$ cat src/rtl/spi_master_pkg.sv
// Shared types and constants for the SPI frame master slice: FSM state encoding,
// frame geometry and command opcodes carried in the top 8 bits of every frame.
package spi_master_pkg;

    typedef enum logic [2:0] {
        IDLE,
        LEAD,
        SHIFT_LO,
        SHIFT_HI,
        TRAIL,
        GAP
    } state_t;

    localparam int DEFAULT_FRAME_LEN = 136;
    localparam int OPCODE_W          = 8;
    localparam int PAYLOAD_W         = 128;

    localparam logic [OPCODE_W-1:0] OP_DDPUF_EXCITE  = 8'd1;
    localparam logic [OPCODE_W-1:0] OP_XORPUF_EXCITE = 8'd2;
    localparam logic [OPCODE_W-1:0] OP_DDPUF_READ    = 8'd3;
    localparam logic [OPCODE_W-1:0] OP_XORPUF_READ   = 8'd4;
    localparam logic [OPCODE_W-1:0] OP_CHAL_LOAD0    = 8'd5;
    localparam logic [OPCODE_W-1:0] OP_CHAL_LOAD1    = 8'd6;

    function automatic logic [OPCODE_W+PAYLOAD_W-1:0] make_frame(
        input logic [OPCODE_W-1:0]  opcode,
        input logic [PAYLOAD_W-1:0] payload
    );
        return {opcode, payload};
    endfunction

endpackage

$ cat src/rtl/spi_phase_timer.sv
// Half-period down-counter for the SPI frame master. Reloads to CLK_DIV or
// 2*CLK_DIV cycles and pulses phase_end on the last cycle of the loaded phase.
module spi_phase_timer #(
    parameter int CLK_DIV = 4
) (
    input  logic clk,
    input  logic rst_n,
    input  logic load,
    input  logic long_phase,
    output logic phase_end
);

    localparam int CW = $clog2(2 * CLK_DIV);
    localparam logic [CW-1:0] LONG_RELOAD  = CW'(2 * CLK_DIV - 1);
    localparam logic [CW-1:0] SHORT_RELOAD = CW'(CLK_DIV - 1);

    logic [CW-1:0] cnt;
    logic          running;

    // Reload values are one less than the phase length so the widest phase fits the counter.
    always_ff @(posedge clk or negedge rst_n) begin
        if (!rst_n) begin
            cnt     <= '0;
            running <= 1'b0;
        end else if (load) begin
            cnt     <= long_phase ? LONG_RELOAD : SHORT_RELOAD;
            running <= 1'b1;
        end else if (running) begin
            if (cnt == '0)
                running <= 1'b0;
            else
                cnt <= cnt - 1'b1;
        end
    end

    assign phase_end = running && (cnt == '0);

endmodule

$ cat src/rtl/spi_frame_master.sv
// Frame-level SPI initiator: shifts one FRAME_LEN-bit command out on MOSI while
// capturing FRAME_LEN bits from MISO. Optional SPI_FRAME_MASTER_LOOPBACK_EN adds a loopback port.
module spi_frame_master
    import spi_master_pkg::*;
#(
    parameter int FRAME_LEN = DEFAULT_FRAME_LEN,
    parameter int CLK_DIV   = 4
) (
    input  logic                 clk,
    input  logic                 rst_n,
    input  logic                 start,
    input  logic [FRAME_LEN-1:0] tx_frame,
    output logic                 busy,
    output logic                 done,
    output logic [FRAME_LEN-1:0] rx_frame,
    output logic                 sclk,
    output logic                 ssel,
    output logic                 mosi,
`ifdef SPI_FRAME_MASTER_LOOPBACK_EN
    input  logic                 loopback,
`endif
    input  logic                 miso
);

    localparam int BW = $clog2(FRAME_LEN + 1);
    localparam logic [BW-1:0] LAST_BIT = BW'(FRAME_LEN);

    state_t               state;
    logic [FRAME_LEN-1:0] tx_shift;
    logic [FRAME_LEN-1:0] rx_shift;
    logic [BW-1:0]        bit_cnt;
    logic                 phase_end;
    logic                 accept;
    logic                 timer_load;
    logic                 timer_long;
    logic                 capture_bit;

    spi_phase_timer #(.CLK_DIV(CLK_DIV)) u_timer (
        .clk        (clk),
        .rst_n      (rst_n),
        .load       (timer_load),
        .long_phase (timer_long),
        .phase_end  (phase_end)
    );

    // MOSI is the top of the tx register; clearing that register in GAP returns the pin to 0.
    assign mosi = tx_shift[FRAME_LEN-1];

`ifdef SPI_FRAME_MASTER_LOOPBACK_EN
    assign capture_bit = loopback ? tx_shift[FRAME_LEN-1] : miso;
`else
    assign capture_bit = miso;
`endif

    // A START held through the end of GAP is accepted on that edge, so back-to-back
    // frames are separated by exactly the GAP with no extra idle cycle.
    always_comb begin
        accept     = start && ((state == IDLE) || ((state == GAP) && phase_end));
        timer_load = accept || (phase_end && (state inside {LEAD, SHIFT_LO, SHIFT_HI, TRAIL}));
        timer_long = accept
                   || ((state == SHIFT_HI) && (bit_cnt == LAST_BIT))
                   || (state == TRAIL);
    end

    always_ff @(posedge clk or negedge rst_n) begin
        if (!rst_n) begin
            state    <= IDLE;
            tx_shift <= '0;
            rx_shift <= '0;
            rx_frame <= '0;
            bit_cnt  <= '0;
            sclk     <= 1'b0;
            ssel     <= 1'b1;
            busy     <= 1'b0;
            done     <= 1'b0;
        end else begin
            done <= 1'b0;
            if (accept) begin
                state    <= LEAD;
                tx_shift <= tx_frame;
                rx_shift <= '0;
                bit_cnt  <= '0;
                sclk     <= 1'b0;
                ssel     <= 1'b0;
                busy     <= 1'b1;
            end else if (phase_end) begin
                case (state)
                    LEAD: state <= SHIFT_LO;
                    SHIFT_LO: begin
                        state    <= SHIFT_HI;
                        sclk     <= 1'b1;
                        rx_shift <= {rx_shift[FRAME_LEN-2:0], capture_bit};
                        bit_cnt  <= bit_cnt + 1'b1;
                    end
                    SHIFT_HI: begin
                        sclk <= 1'b0;
                        if (bit_cnt == LAST_BIT) begin
                            state <= TRAIL;
                        end else begin
                            state    <= SHIFT_LO;
                            tx_shift <= {tx_shift[FRAME_LEN-2:0], 1'b0};
                        end
                    end
                    TRAIL: begin
                        state    <= GAP;
                        ssel     <= 1'b1;
                        done     <= 1'b1;
                        rx_frame <= rx_shift;
                        tx_shift <= '0;
                    end
                    GAP: begin
                        state <= IDLE;
                        busy  <= 1'b0;
                    end
                    default: state <= IDLE;
                endcase
            end
        end
    end

endmodule

$ cat config.mk
export PLATFORM = asap7
export DESIGN_NAME = spi_frame_master
export DESIGN_NICKNAME = d
export VERILOG_FILES = /design/src/rtl/spi_master_pkg.sv /design/src/rtl/spi_phase_timer.sv /design/src/rtl/spi_frame_master.sv
export SDC_FILE = /design/constraint.sdc
export NUM_CORES = 1
export LEC_CHECK = 0
export CAP_MARGIN = 20
export CELL_PAD_IN_SITES_DETAIL_PLACEMENT = 1
export CELL_PAD_IN_SITES_GLOBAL_PLACEMENT = 1
export CORE_AREA = 1 1 28 28.2
export CORNER = WC
export CTS_CLUSTER_SIZE = 25
export DETAILED_ROUTE_END_ITERATION = 8
export DIE_AREA = 0 0 29 29.2
export DONT_BUFFER_PORTS = 1
export PLACE_DENSITY_LB_ADDON = 0.12
export SLEW_MARGIN = 10
export SYNTH_ARGS = -nofsm -noshare
export SYNTH_HDL_FRONTEND = slang
export SYNTH_HIERARCHICAL = 1
export SYNTH_MINIMUM_KEEP_SIZE = 0
export SYNTH_SLANG_ARGS = --single-unit
$ cat constraint.sdc
# times in ps, capacitances in fF
create_clock -name clk -period 595 [get_ports clk]
set_input_delay 29.75 -clock clk [delete_from_list [all_inputs] [get_ports clk]]
set_output_delay 29.75 -clock clk [all_outputs]
set_load 1 [all_outputs]
### Yosys cells after proc, flatten, opt, wreduce, memory -nomap -nowiden

Index checks and enable logic that the tools add are counted.

* register bits: 427
* output and inout bits: 141

* reductions and logical operators: 26
* add/sub/neg operators: 2
* bitwise logic cells: 1
* muxes and demuxes: 33
* eq/ne operators: 8

Operators with widths (number)
* $mux W136: 6
* $pmux W136 S2: 1
* $mux W8: 3
* $mux W3: 7
* $mux W1: 14
* $pmux W3 S4: 1
* $reduce_and A2 Y1: 5
* $reduce_bool A2 Y1: 5
* $add A8 B1 Y8 const B: 1
* $eq A8 B8 Y1 const B: 1
* $eq A3 B2 Y1 const B: 2
* $eq A3 B3 Y1 const B: 2
* $logic_not A3 Y1: 2
* $reduce_and A3 Y1: 2
* $reduce_bool A3 Y1: 2
* $logic_and A1 B1 Y1: 5
* $logic_or A1 B1 Y1: 4
* $reduce_bool A4 Y1: 1
* $eq A3 B1 Y1 const B: 1
* $ne A3 B3 Y1 const B: 1
* $sub A3 B1 Y3 const B: 1
* $ne A2 B2 Y1 const B: 1
* $pmux W1 S2: 1
* $not A1 Y1: 1

### Depth between registers and ports, before layout

Gate-level depths: netlist of the first run.

* depth in word-level cells: 9
* depth in mapped cells: 10
* mapped depth without buffers: 7

### Hierarchy

The synthesis of the first run kept the hierarchy.

By module, submodules not included
* spi_frame_master: cells an instance 1859, area each 284.733 sq um, instances 1, sequential area each 160.351 sq um
* spi_phase_timer: cells an instance 21, area each 2.945 sq um, instances 1, sequential area each 1.516 sq um

### Least setup slack after synthesis of the first run

No wires, ideal clock.

* kind: reg-to-reg
* start: register u_timer.running
* end: register bit_cnt[3]
* clock period less this slack: 515.6 ps
* path buffers: 3
* slack: 79.4 ps
* arrival: 482.4 ps
* data required time: 561.7 ps
* library setup time: 33.3 ps
* cell stages (with the launch flop): 11
* cell sequence: DFFASRHQNx1 > INVx2 > AND4x1 > INVx1 > OR3x1 > BUFx6f > BUFx6f > OR4x1 > NAND2x1 > OA211x2 > BUFx2

* cells in the longest elaborated chain, start to end: 6
* elaborated cells on any way between the ends: 8
* classes of those cells: mux (1); reduce/logical (7)

Ends and longest elaborated chain
* start, declared: line spi_phase_timer.sv:18 `logic running;`
* start signal, assigned: line spi_phase_timer.sv:24 `running <= 1'b0;`
* start signal, assigned: line spi_phase_timer.sv:27 `running <= 1'b1;`
* start signal, assigned: line spi_phase_timer.sv:30 `running <= 1'b0;`
* $logic_and A1 B1 Y1 *: line spi_phase_timer.sv:36 `assign phase_end = running && (cnt == '0);`
* net phase_end: line spi_frame_master.sv:32 `logic phase_end;`
* $logic_and A1 B1 Y1: line spi_frame_master.sv:58 `accept = start && ((state == IDLE) || ((state == GAP) && phase_end));`
* $logic_or A1 B1 Y1: line spi_frame_master.sv:58
* $logic_and A1 B1 Y1: line spi_frame_master.sv:58
* $reduce_bool A2 Y1 (no source line)
* $reduce_and A2 Y1 (no source line)
* end signal, assigned: line spi_frame_master.sv:93 `bit_cnt <= bit_cnt + 1'b1;`
* end, declared: line spi_frame_master.sv:31 `logic [BW-1:0] bit_cnt;`

The timed path passes the listed nets; every way through them passes the cells marked *.
A chain may end at the register's enable or synchronous reset.

### Final worst setup path of the first run

* start: register u_timer.running
* end: register tx_shift[1]

* cells in the longest elaborated chain, start to end: 6
* elaborated cells on any way between the ends: 9
* classes of those cells: eq/ne (1); mux (1); reduce/logical (7)

Ends and longest elaborated chain
* $logic_and A1 B1 Y1 *: line spi_phase_timer.sv:36
* net phase_end: line spi_frame_master.sv:32
* $logic_and A1 B1 Y1: line spi_frame_master.sv:58
* $logic_or A1 B1 Y1: line spi_frame_master.sv:58
* $logic_and A1 B1 Y1: line spi_frame_master.sv:58
* $ne A3 B3 Y1 (no source line), or another cell as far along
* $reduce_and A3 Y1 (no source line)
* end signal, assigned: line spi_frame_master.sv:80 `tx_shift <= tx_frame;`
* end signal, assigned: line spi_frame_master.sv:101 `tx_shift <= {tx_shift[FRAME_LEN-2:0], 1'b0};`
* end, declared: line spi_frame_master.sv:29 `logic [FRAME_LEN-1:0] tx_shift;`

Marks and branches as above.

==> qor.log, run 1 <==
INFO  outcome        outcome=completed
INFO  critical_path  crit_required=727ps
INFO  cells_and_area final_util=48.34%
INFO  synth          synthDominantAreaCellType=DFFASRHQNx1
INFO  cts            tritoncts=done
INFO  global_route   globalRouteTotalUtil=9.348%
INFO  cells_and_area n_antenna_cell=0
INFO  floorplanning  design.die.area=846.8squm
INFO  synth          synth.yosys.warnings=33
INFO  synth          sequential_cell_area_fraction_in_the_yosys_report=56.27%
INFO  critical_path  critPathBufInv=4
INFO  timing         achievable-frequency=1696MHz
INFO  drt            drcViolationCount=0
INFO  drt            detail-route-antenna-nets=0
INFO  floorplanning  dieWidth=29um
INFO  synth          synth_flop_cell=DFFASRHQNx1
INFO  synth          synthDistinctLibCells=31
INFO  critical_path  path_delay_family=simple AND/OR/NAND/NOR gates
INFO  global_route   grt_max_degree=81
INFO  floorplanning  die_h=29.20um
INFO  timing         fin_worst_skew=18.60ps
INFO  floorplanning  coreArea=727.5squm
INFO  cts            clkSinkCount=427
INFO  critical_path  setup.worst_path.start_class=flop
INFO  global_route   grt_pass1_wl=10440um
INFO  synth          synth_top_area_share=56.27%
INFO  synth          synthArstFlopShare=100.0%
INFO  cells_and_area mostFrequentLayoutCells=600 x BUFx2, 427 x DFFASRHQNx1, 427 x TIEHIx1, 422 x INVx1, 143 x NAND2x1
INFO  critical_path  worst_setup_path_end_kind=flop
INFO  cells_and_area final_common_cell=BUFx2
INFO  cells_and_area p_r_area_growth_vs_syn=22.26%
INFO  cells_and_area fill_cells=4739
INFO  critical_path  critPathMaxStageDelay=106ps
INFO  timing         timing.final.crit_share=99.09%
INFO  timing         post-route-min-period=589.6ps
INFO  timing         worst-slew-pin-transition=266.5ps
INFO  cells_and_area post_route_cells_drive_above_1_share=45.66%
INFO  drt            route.vias.total=20.45k
INFO  global_route   grt_pass1_vias=18.75k
INFO  timing         relSlewSlack=16.72%
INFO  global_route   grt_overflow_total=0
INFO  pwr            report.power.total=0.9630mW
INFO  cts            clock_latency=143ps
INFO  drt            tritonroute_pass_1_iters=4
INFO  timing         timing.final.max_slew_violations=0
INFO  run            drv.max_cap_violation_count=0
INFO  floorplanning  i_o_pin_cnt=281
INFO  drt            route.detailed.vias_per_inst=6.879
INFO  cells_and_area net_total_in_the_final_layout=2842
INFO  critical_path  criticalPathCategory=reg2reg
INFO  synth          avgSynthCellArea=0.1530squm
INFO  drt            totalWireLength=7188um
INFO  placed_design  detailedPlacementHpwl=3866um
INFO  pwr            power_density=2738nW/um^2
INFO  pwr            leakage=4064nW
INFO  drt            drt_iter0_markers=634
INFO  critical_path  crit_arrival=722ps
INFO  hold_path      hold_path.class=in2reg
INFO  pwr            ir_worst_vdd=2.699mV
INFO  synth          mappedNetlistArea=287.7squm
INFO  synth          synth_seq_cells=427
INFO  synth          synthTopCellsByArea=DFFASRHQNx1 56%, AO222x2 8.2%, INVx1 6.4%, OA211x2 5.7%, BUFx2 5.2%
INFO  placed_design  place_congestion=0.5455
INFO  cts            htree_num_levels=1
INFO  cts            cts_buffers=26
INFO  cts            clk_pin_slew=26ps
INFO  timing         final_hold_viol_count=0
INFO  critical_path  ordered_cell_list_for_the_critical_path=INVx2 -> AND4x1 -> INVx1 -> OR4x1 -> AND3x1 -> OA21x2 -> BUFx6f -> AO222x2 -> BUFx2
INFO  cts            ctsRootBufferMaster=BUFx8
INFO  critical_path  crit_path_max_fanout=34
INFO  floorplanning  placementRows=100
INFO  floorplanning  initial_core_util=39.54%
INFO  cts            cts-root-to-sink-buffers=3
INFO  timing         setup-violations-final=0
INFO  drt            routedWlPerCell=2.418um
INFO  placed_design  port-buffer-count=0
INFO  critical_path  crit_slowest_cell=DFFASRHQNx1
INFO  synth          postSynthCellCount=1880
[power breakdown]
part | internal [mW] | leakage [nW] | switching, mW
sequential | 0.359 | 767 | 0
combinational | 0.0308 | 3070 | 0.0424
clock | 0.284 | 229 | 0.243
total | 0.673 | 4060 | 0.286
[cells by family (layout without fill, tap and decap cells)]
logic type / Yosys count / count (layout) / share of synthesized area [%]
AOI/OAI and AO/OA: 438 / 438 / 19.74
xor gates and xnor gates: 1 / 1 / 0.05575
buffers and inverters: 688 / 1105 / 13.88
DFF: 427 / 427 / 56.27
other: 2 / 427 / 0.03041
and+or+nand+nor: 324 / 324 / 10.03
[tightest hold or removal path: stages]
cell	delay (ps)
BUFx2	23
BUFx2	26
BUFx2	26
AO222x2	38
BUFx2	30
[state kept, by name, summed over array words and instances, names as in the netlist]
register         cells
u_timer/cnt          3
done                 1
tx_shift           136
state                3
sclk                 1
rx_frame           136
ssel                 1
u_timer/running      1
rx_shift           136
busy                 1
bit_cnt              8
[path summary, 6_finish.rpt]
check	from	endpoint	slack, ps	cells past startpoint
setup / recovery	u_timer/running	tx_shift[1]	5	9
hold / removal	tx_frame[131]	tx_shift[131]	7	5
setup reg to reg	u_timer/running	tx_shift[1]	5	9
hold reg to reg	bit_cnt[5]	bit_cnt[5]	94	1
max in group asynchronous	rst_n	rx_shift[77]	419	6
min in group asynchronous	rst_n	rx_shift[125]	10	5
[routing by layer]
layer / global-route usage [%] / part of all wire (%) / routed length [um] / up-vias
M2: 22.48 / 37 / 2665 / 11680
M7: 0.05882 / 0 / 0 / -
M1: - / - / - / 7222
M5: 2.216 / 3.5 / 253 / 0
M3: 19.12 / 50 / 3572 / 1329
M6: 0.007351 / 0 / 0 / 0
M4: 2.035 / 9.7 / 695 / 220
[synth_stat cells, types with 5 or more instances]
| library cell | number |
|---|---|
| AND3x1 | 10 |
| OA21x2 | 140 |
| NAND2x1 | 143 |
| OA211x2 | 141 |
| BUFx3 | 46 |
| BUFx2 | 205 |
| OR2x2 | 135 |
| OAI21x1 | 6 |
| INVx1 | 422 |
| DFFASRHQNx1 | 427 |
| BUFx6f | 6 |
| AO21x1 | 7 |
| AND4x1 | 5 |
| AO222x2 | 135 |
| OR3x1 | 16 |
| NOR2x1 | 5 |
| BUFx12f | 5 |
[per-stage QoR]
| stage | instance area, sq um | hold slack [ps] | std cells | TNS (ps) | setup slack, ps |
|---|---|---|---|---|---|
| 4_1_cts | 344.5 | -76.06 | 2874 | 0 | 12.93 |
| 5_1_grt | 351.7 | -1.196 | 2973 | -19.03 | -3.314 |
| 3_5_place_dp | 298.2 | 38.09 | 2345 | 0 | 52.72 |
| 6_report | 351.7 | 6.898 | 2973 | 0 | 5.393 |
| 3_3_place_gp | 298.2 | 40.63 | 2345 | 0 | 57.14 |
| 2_1_floorplan | 306.3 | -13.09 | 2305 | 0 | 79.35 |
[layout make-up]
type	count	area, sq um	share of cell area, %
clock inverters	9	1.094	0.3109
well taps	251	7.319	2.081
flip-flops and latches	427	161.9	46.02
clock buffers	39	10.06	2.860
tie cells	427	18.68	5.310
inverters	425	18.65	5.302
multi-input cells	763	85.82	24.40
repair buffers	632	48.23	13.71
[repair_timing]
action | 4_1_cts | 5_1_grt
hold endpoints to repair | 473 | 47
setup endpoints to repair | 0 | 76
hold buffers | 481 | 97
setup buffers | 0 | 2
(Power assumes the default switching activity.)
==> inputs of run 2 (changes only) <==
Settings changed: CORE_AREA 1 1 28 28.2 to 1 1 24.7 24.9, DIE_AREA 0 0 29 29.2 to 0 0 25.7 25.9.
==> qor.log, run 2 (synthesized netlist as in run 1, its figures left out) <==
INFO  critical_path  path_delay_family=buffers and inverters
INFO  critical_path  worst_setup_path_end_kind=flop
INFO  pwr            power_density=2702nW/um^2
INFO  floorplanning  i_o_pin_cnt=281
INFO  timing         setup-violations-final=17
INFO  global_route   grt_pass1_vias=19.13k
INFO  drt            detail-route-antenna-nets=0
INFO  cells_and_area post_route_cells_drive_above_1_share=44.92%
INFO  placed_design  place_congestion=0.5748
INFO  floorplanning  dieWidth=25.70um
INFO  floorplanning  initial_core_util=51.19%
INFO  timing         timing.final.max_slew_violations=117
INFO  drt            routedWlPerCell=3.063um
INFO  drt            tritonroute_pass_1_iters=4
INFO  global_route   grt_max_degree=152
INFO  critical_path  setup.worst_path.start_class=flop
INFO  drt            route.detailed.vias_per_inst=7.747
INFO  placed_design  dpl.cell_count=2257
INFO  cells_and_area n_antenna_cell=0
INFO  timing         achievable-frequency=1652MHz
INFO  placed_design  port-buffer-count=0
INFO  global_route   top_usage_layer=M2
INFO  critical_path  critPathBufInv=4
INFO  cts            clk_pin_slew=31ps
INFO  cts            cts_buffers=24
INFO  timing         timing.final.crit_share=101.8%
INFO  floorplanning  die_h=25.90um
INFO  pwr            report.power.total=0.9370mW
INFO  hold_path      hold_path.class=in2reg
INFO  critical_path  critPathMaxStageDelay=102ps
INFO  floorplanning  placementRows=88
INFO  drt            drcViolationCount=0
INFO  global_route   grt_overflow_total=0
INFO  global_route   grt.m2_usage=31.08%
INFO  cts            cts-root-to-sink-buffers=3
INFO  global_route   grt_pass1_wl=11270um
INFO  cells_and_area top_regs=rx_frame x136, rx_shift x136, tx_shift x136
INFO  cells_and_area p_r_area_growth_vs_syn=20.56%
INFO  critical_path  crit_required=691ps
INFO  critical_path  crit_slowest_cell=DFFASRHQNx1
INFO  floorplanning  design.die.area=665.6squm
INFO  cts            htree_num_levels=1
INFO  pwr            ir_worst_vdd=1.860mV
INFO  global_route   globalRouteTotalUtil=13.00%
INFO  timing         final_hold_viol_count=0
INFO  cts            clkSinkCount=427
INFO  cells_and_area instances_no_fill=2861
INFO  cts            clock_latency=140ps
INFO  cells_and_area mostFrequentLayoutCells=575 x BUFx2, 427 x DFFASRHQNx1, 427 x TIEHIx1, 422 x INVx1, 143 x NAND2x1
INFO  timing         relSlewSlack=-65.23%
INFO  placed_design  detailedPlacementHpwl=3646um
INFO  timing         worst-slew-pin-transition=528.7ps
INFO  cts            ctsRootBufferMaster=BUFx8
INFO  outcome        outcome=complete, but fails checks
INFO  cells_and_area final_common_cell=BUFx2
INFO  run            drv.max_cap_violation_count=0
INFO  outcome        violations=slew limit, setup timing
INFO  timing         fin_worst_skew=18.41ps
INFO  cells_and_area net_total_in_the_final_layout=2809
INFO  drt            route.vias.total=22.16k
INFO  critical_path  criticalPathCategory=reg2reg
INFO  floorplanning  coreArea=562.0squm
INFO  cts            tritoncts=done
INFO  drt            drt_iter0_markers=915
INFO  global_route   groute.layer.m3.usage=26.30%
INFO  critical_path  crit_path_max_fanout=63
INFO  pwr            leakage=4024nW
INFO  critical_path  ordered_cell_list_for_the_critical_path=INVx2 -> AND4x1 -> INVx1 -> OR3x1 -> BUFx2 -> BUFx5 -> NAND2x1 -> OA21x2
INFO  global_route   use_m4=3.856%
INFO  drt            totalWireLength=8764um
INFO  critical_path  crit_arrival=702ps
INFO  timing         post-route-min-period=605.5ps
INFO  timing         setup_slack=-10.46ps
-- run 2: changes by cell type in the layout (fill, tap and decap cells not counted), moves of 3 or more --
cell / previous run / this run
BUFx3: 11 / 8
INVx3: 5 / 2
BUFx6f: 18 / 11
BUFx8: 7 / 11
BUFx2: 600 / 575
BUFx24: 1 / 4
-- run 2: per-stage QoR --
| stage | utilization, % | worst slack, ps | area, sq um | TNS [ps] | hold WS [ps] |
|---|---|---|---|---|---|
| after floorplan | - | 79.35 | 306.3 | 0 | -13.09 |
| after global placement | 52.48 | 42.60 | 294.9 | 0 | 5.109 |
| after detailed placement | 52.48 | 27.77 | 294.9 | 0 | 5.295 |
| after CTS | 60.26 | 9.900 | 338.7 | 0 | -70.70 |
| after global routing | 61.72 | -6.388 | 346.8 | -95.51 | -0.2837 |
| final | 61.72 | -10.46 | 346.8 | -83.12 | 2.631 |
-- run 2: worst paths after layout --
| kind | startpoint | end | slack (ps) | cells past startpoint |
|---|---|---|---|---|
| hold reg to reg | rx_shift[112] | rx_frame[112] | 93 | 2 |
| min in group asynchronous | rst_n | tx_shift[103] | 4 | 5 |
| setup / recovery | u_timer/running | rx_frame[39] | -10 | 8 |
| max in group asynchronous | rst_n | ssel | 370 | 5 |
| setup reg to reg | u_timer/running | rx_frame[39] | -10 | 8 |
| hold / removal | tx_frame[110] | tx_shift[110] | 3 | 5 |
-- run 2: report_power, final --
part           switching, mW  internal [mW]
clock                  0.234          0.264
sequential                 0          0.358
combinational         0.0462         0.0308
total                  0.280          0.653
-- run 2: layer usage --
| layer | up-vias | wire [um] |
|---|---|---|
| M7 | - | 0 |
| M1 | 7152 | - |
| M2 | 12210 | 2710 |
| M3 | 2433 | 4353 |
| M5 | 4 | 407 |
| M6 | 0 | 4 |
| M4 | 365 | 1288 |
-- run 2: layout make-up --
type / count / area [sq um]
Multi-Input combinational cell: 763 / 85.82
Tie cell: 427 / 18.68
Clock inverter: 2 / 0.1604
Tap cell: 176 / 5.132
Inverter: 425 / 18.65
Timing Repair Buffer: 601 / 46.85
Clock buffer: 40 / 9.681
Fill cell: 3990 / 215.1
Sequential cell: 427 / 161.9
-- run 2: worst reg2reg max path: stages, from the launching register on --
cell and delay [ps]:
DFFASRHQNx1 102, INVx2 29, AND4x1 63, INVx1 40, OR3x1 58, BUFx2 54
BUFx5 85, NAND2x1 91, OA21x2 39
-- run 2: timing repair --
item	4_1_cts	5_1_grt
setup buffers	0	4
endpoints found under the setup margin	0	142
endpoints found under the hold margin	570	36
hold buffers	462	94
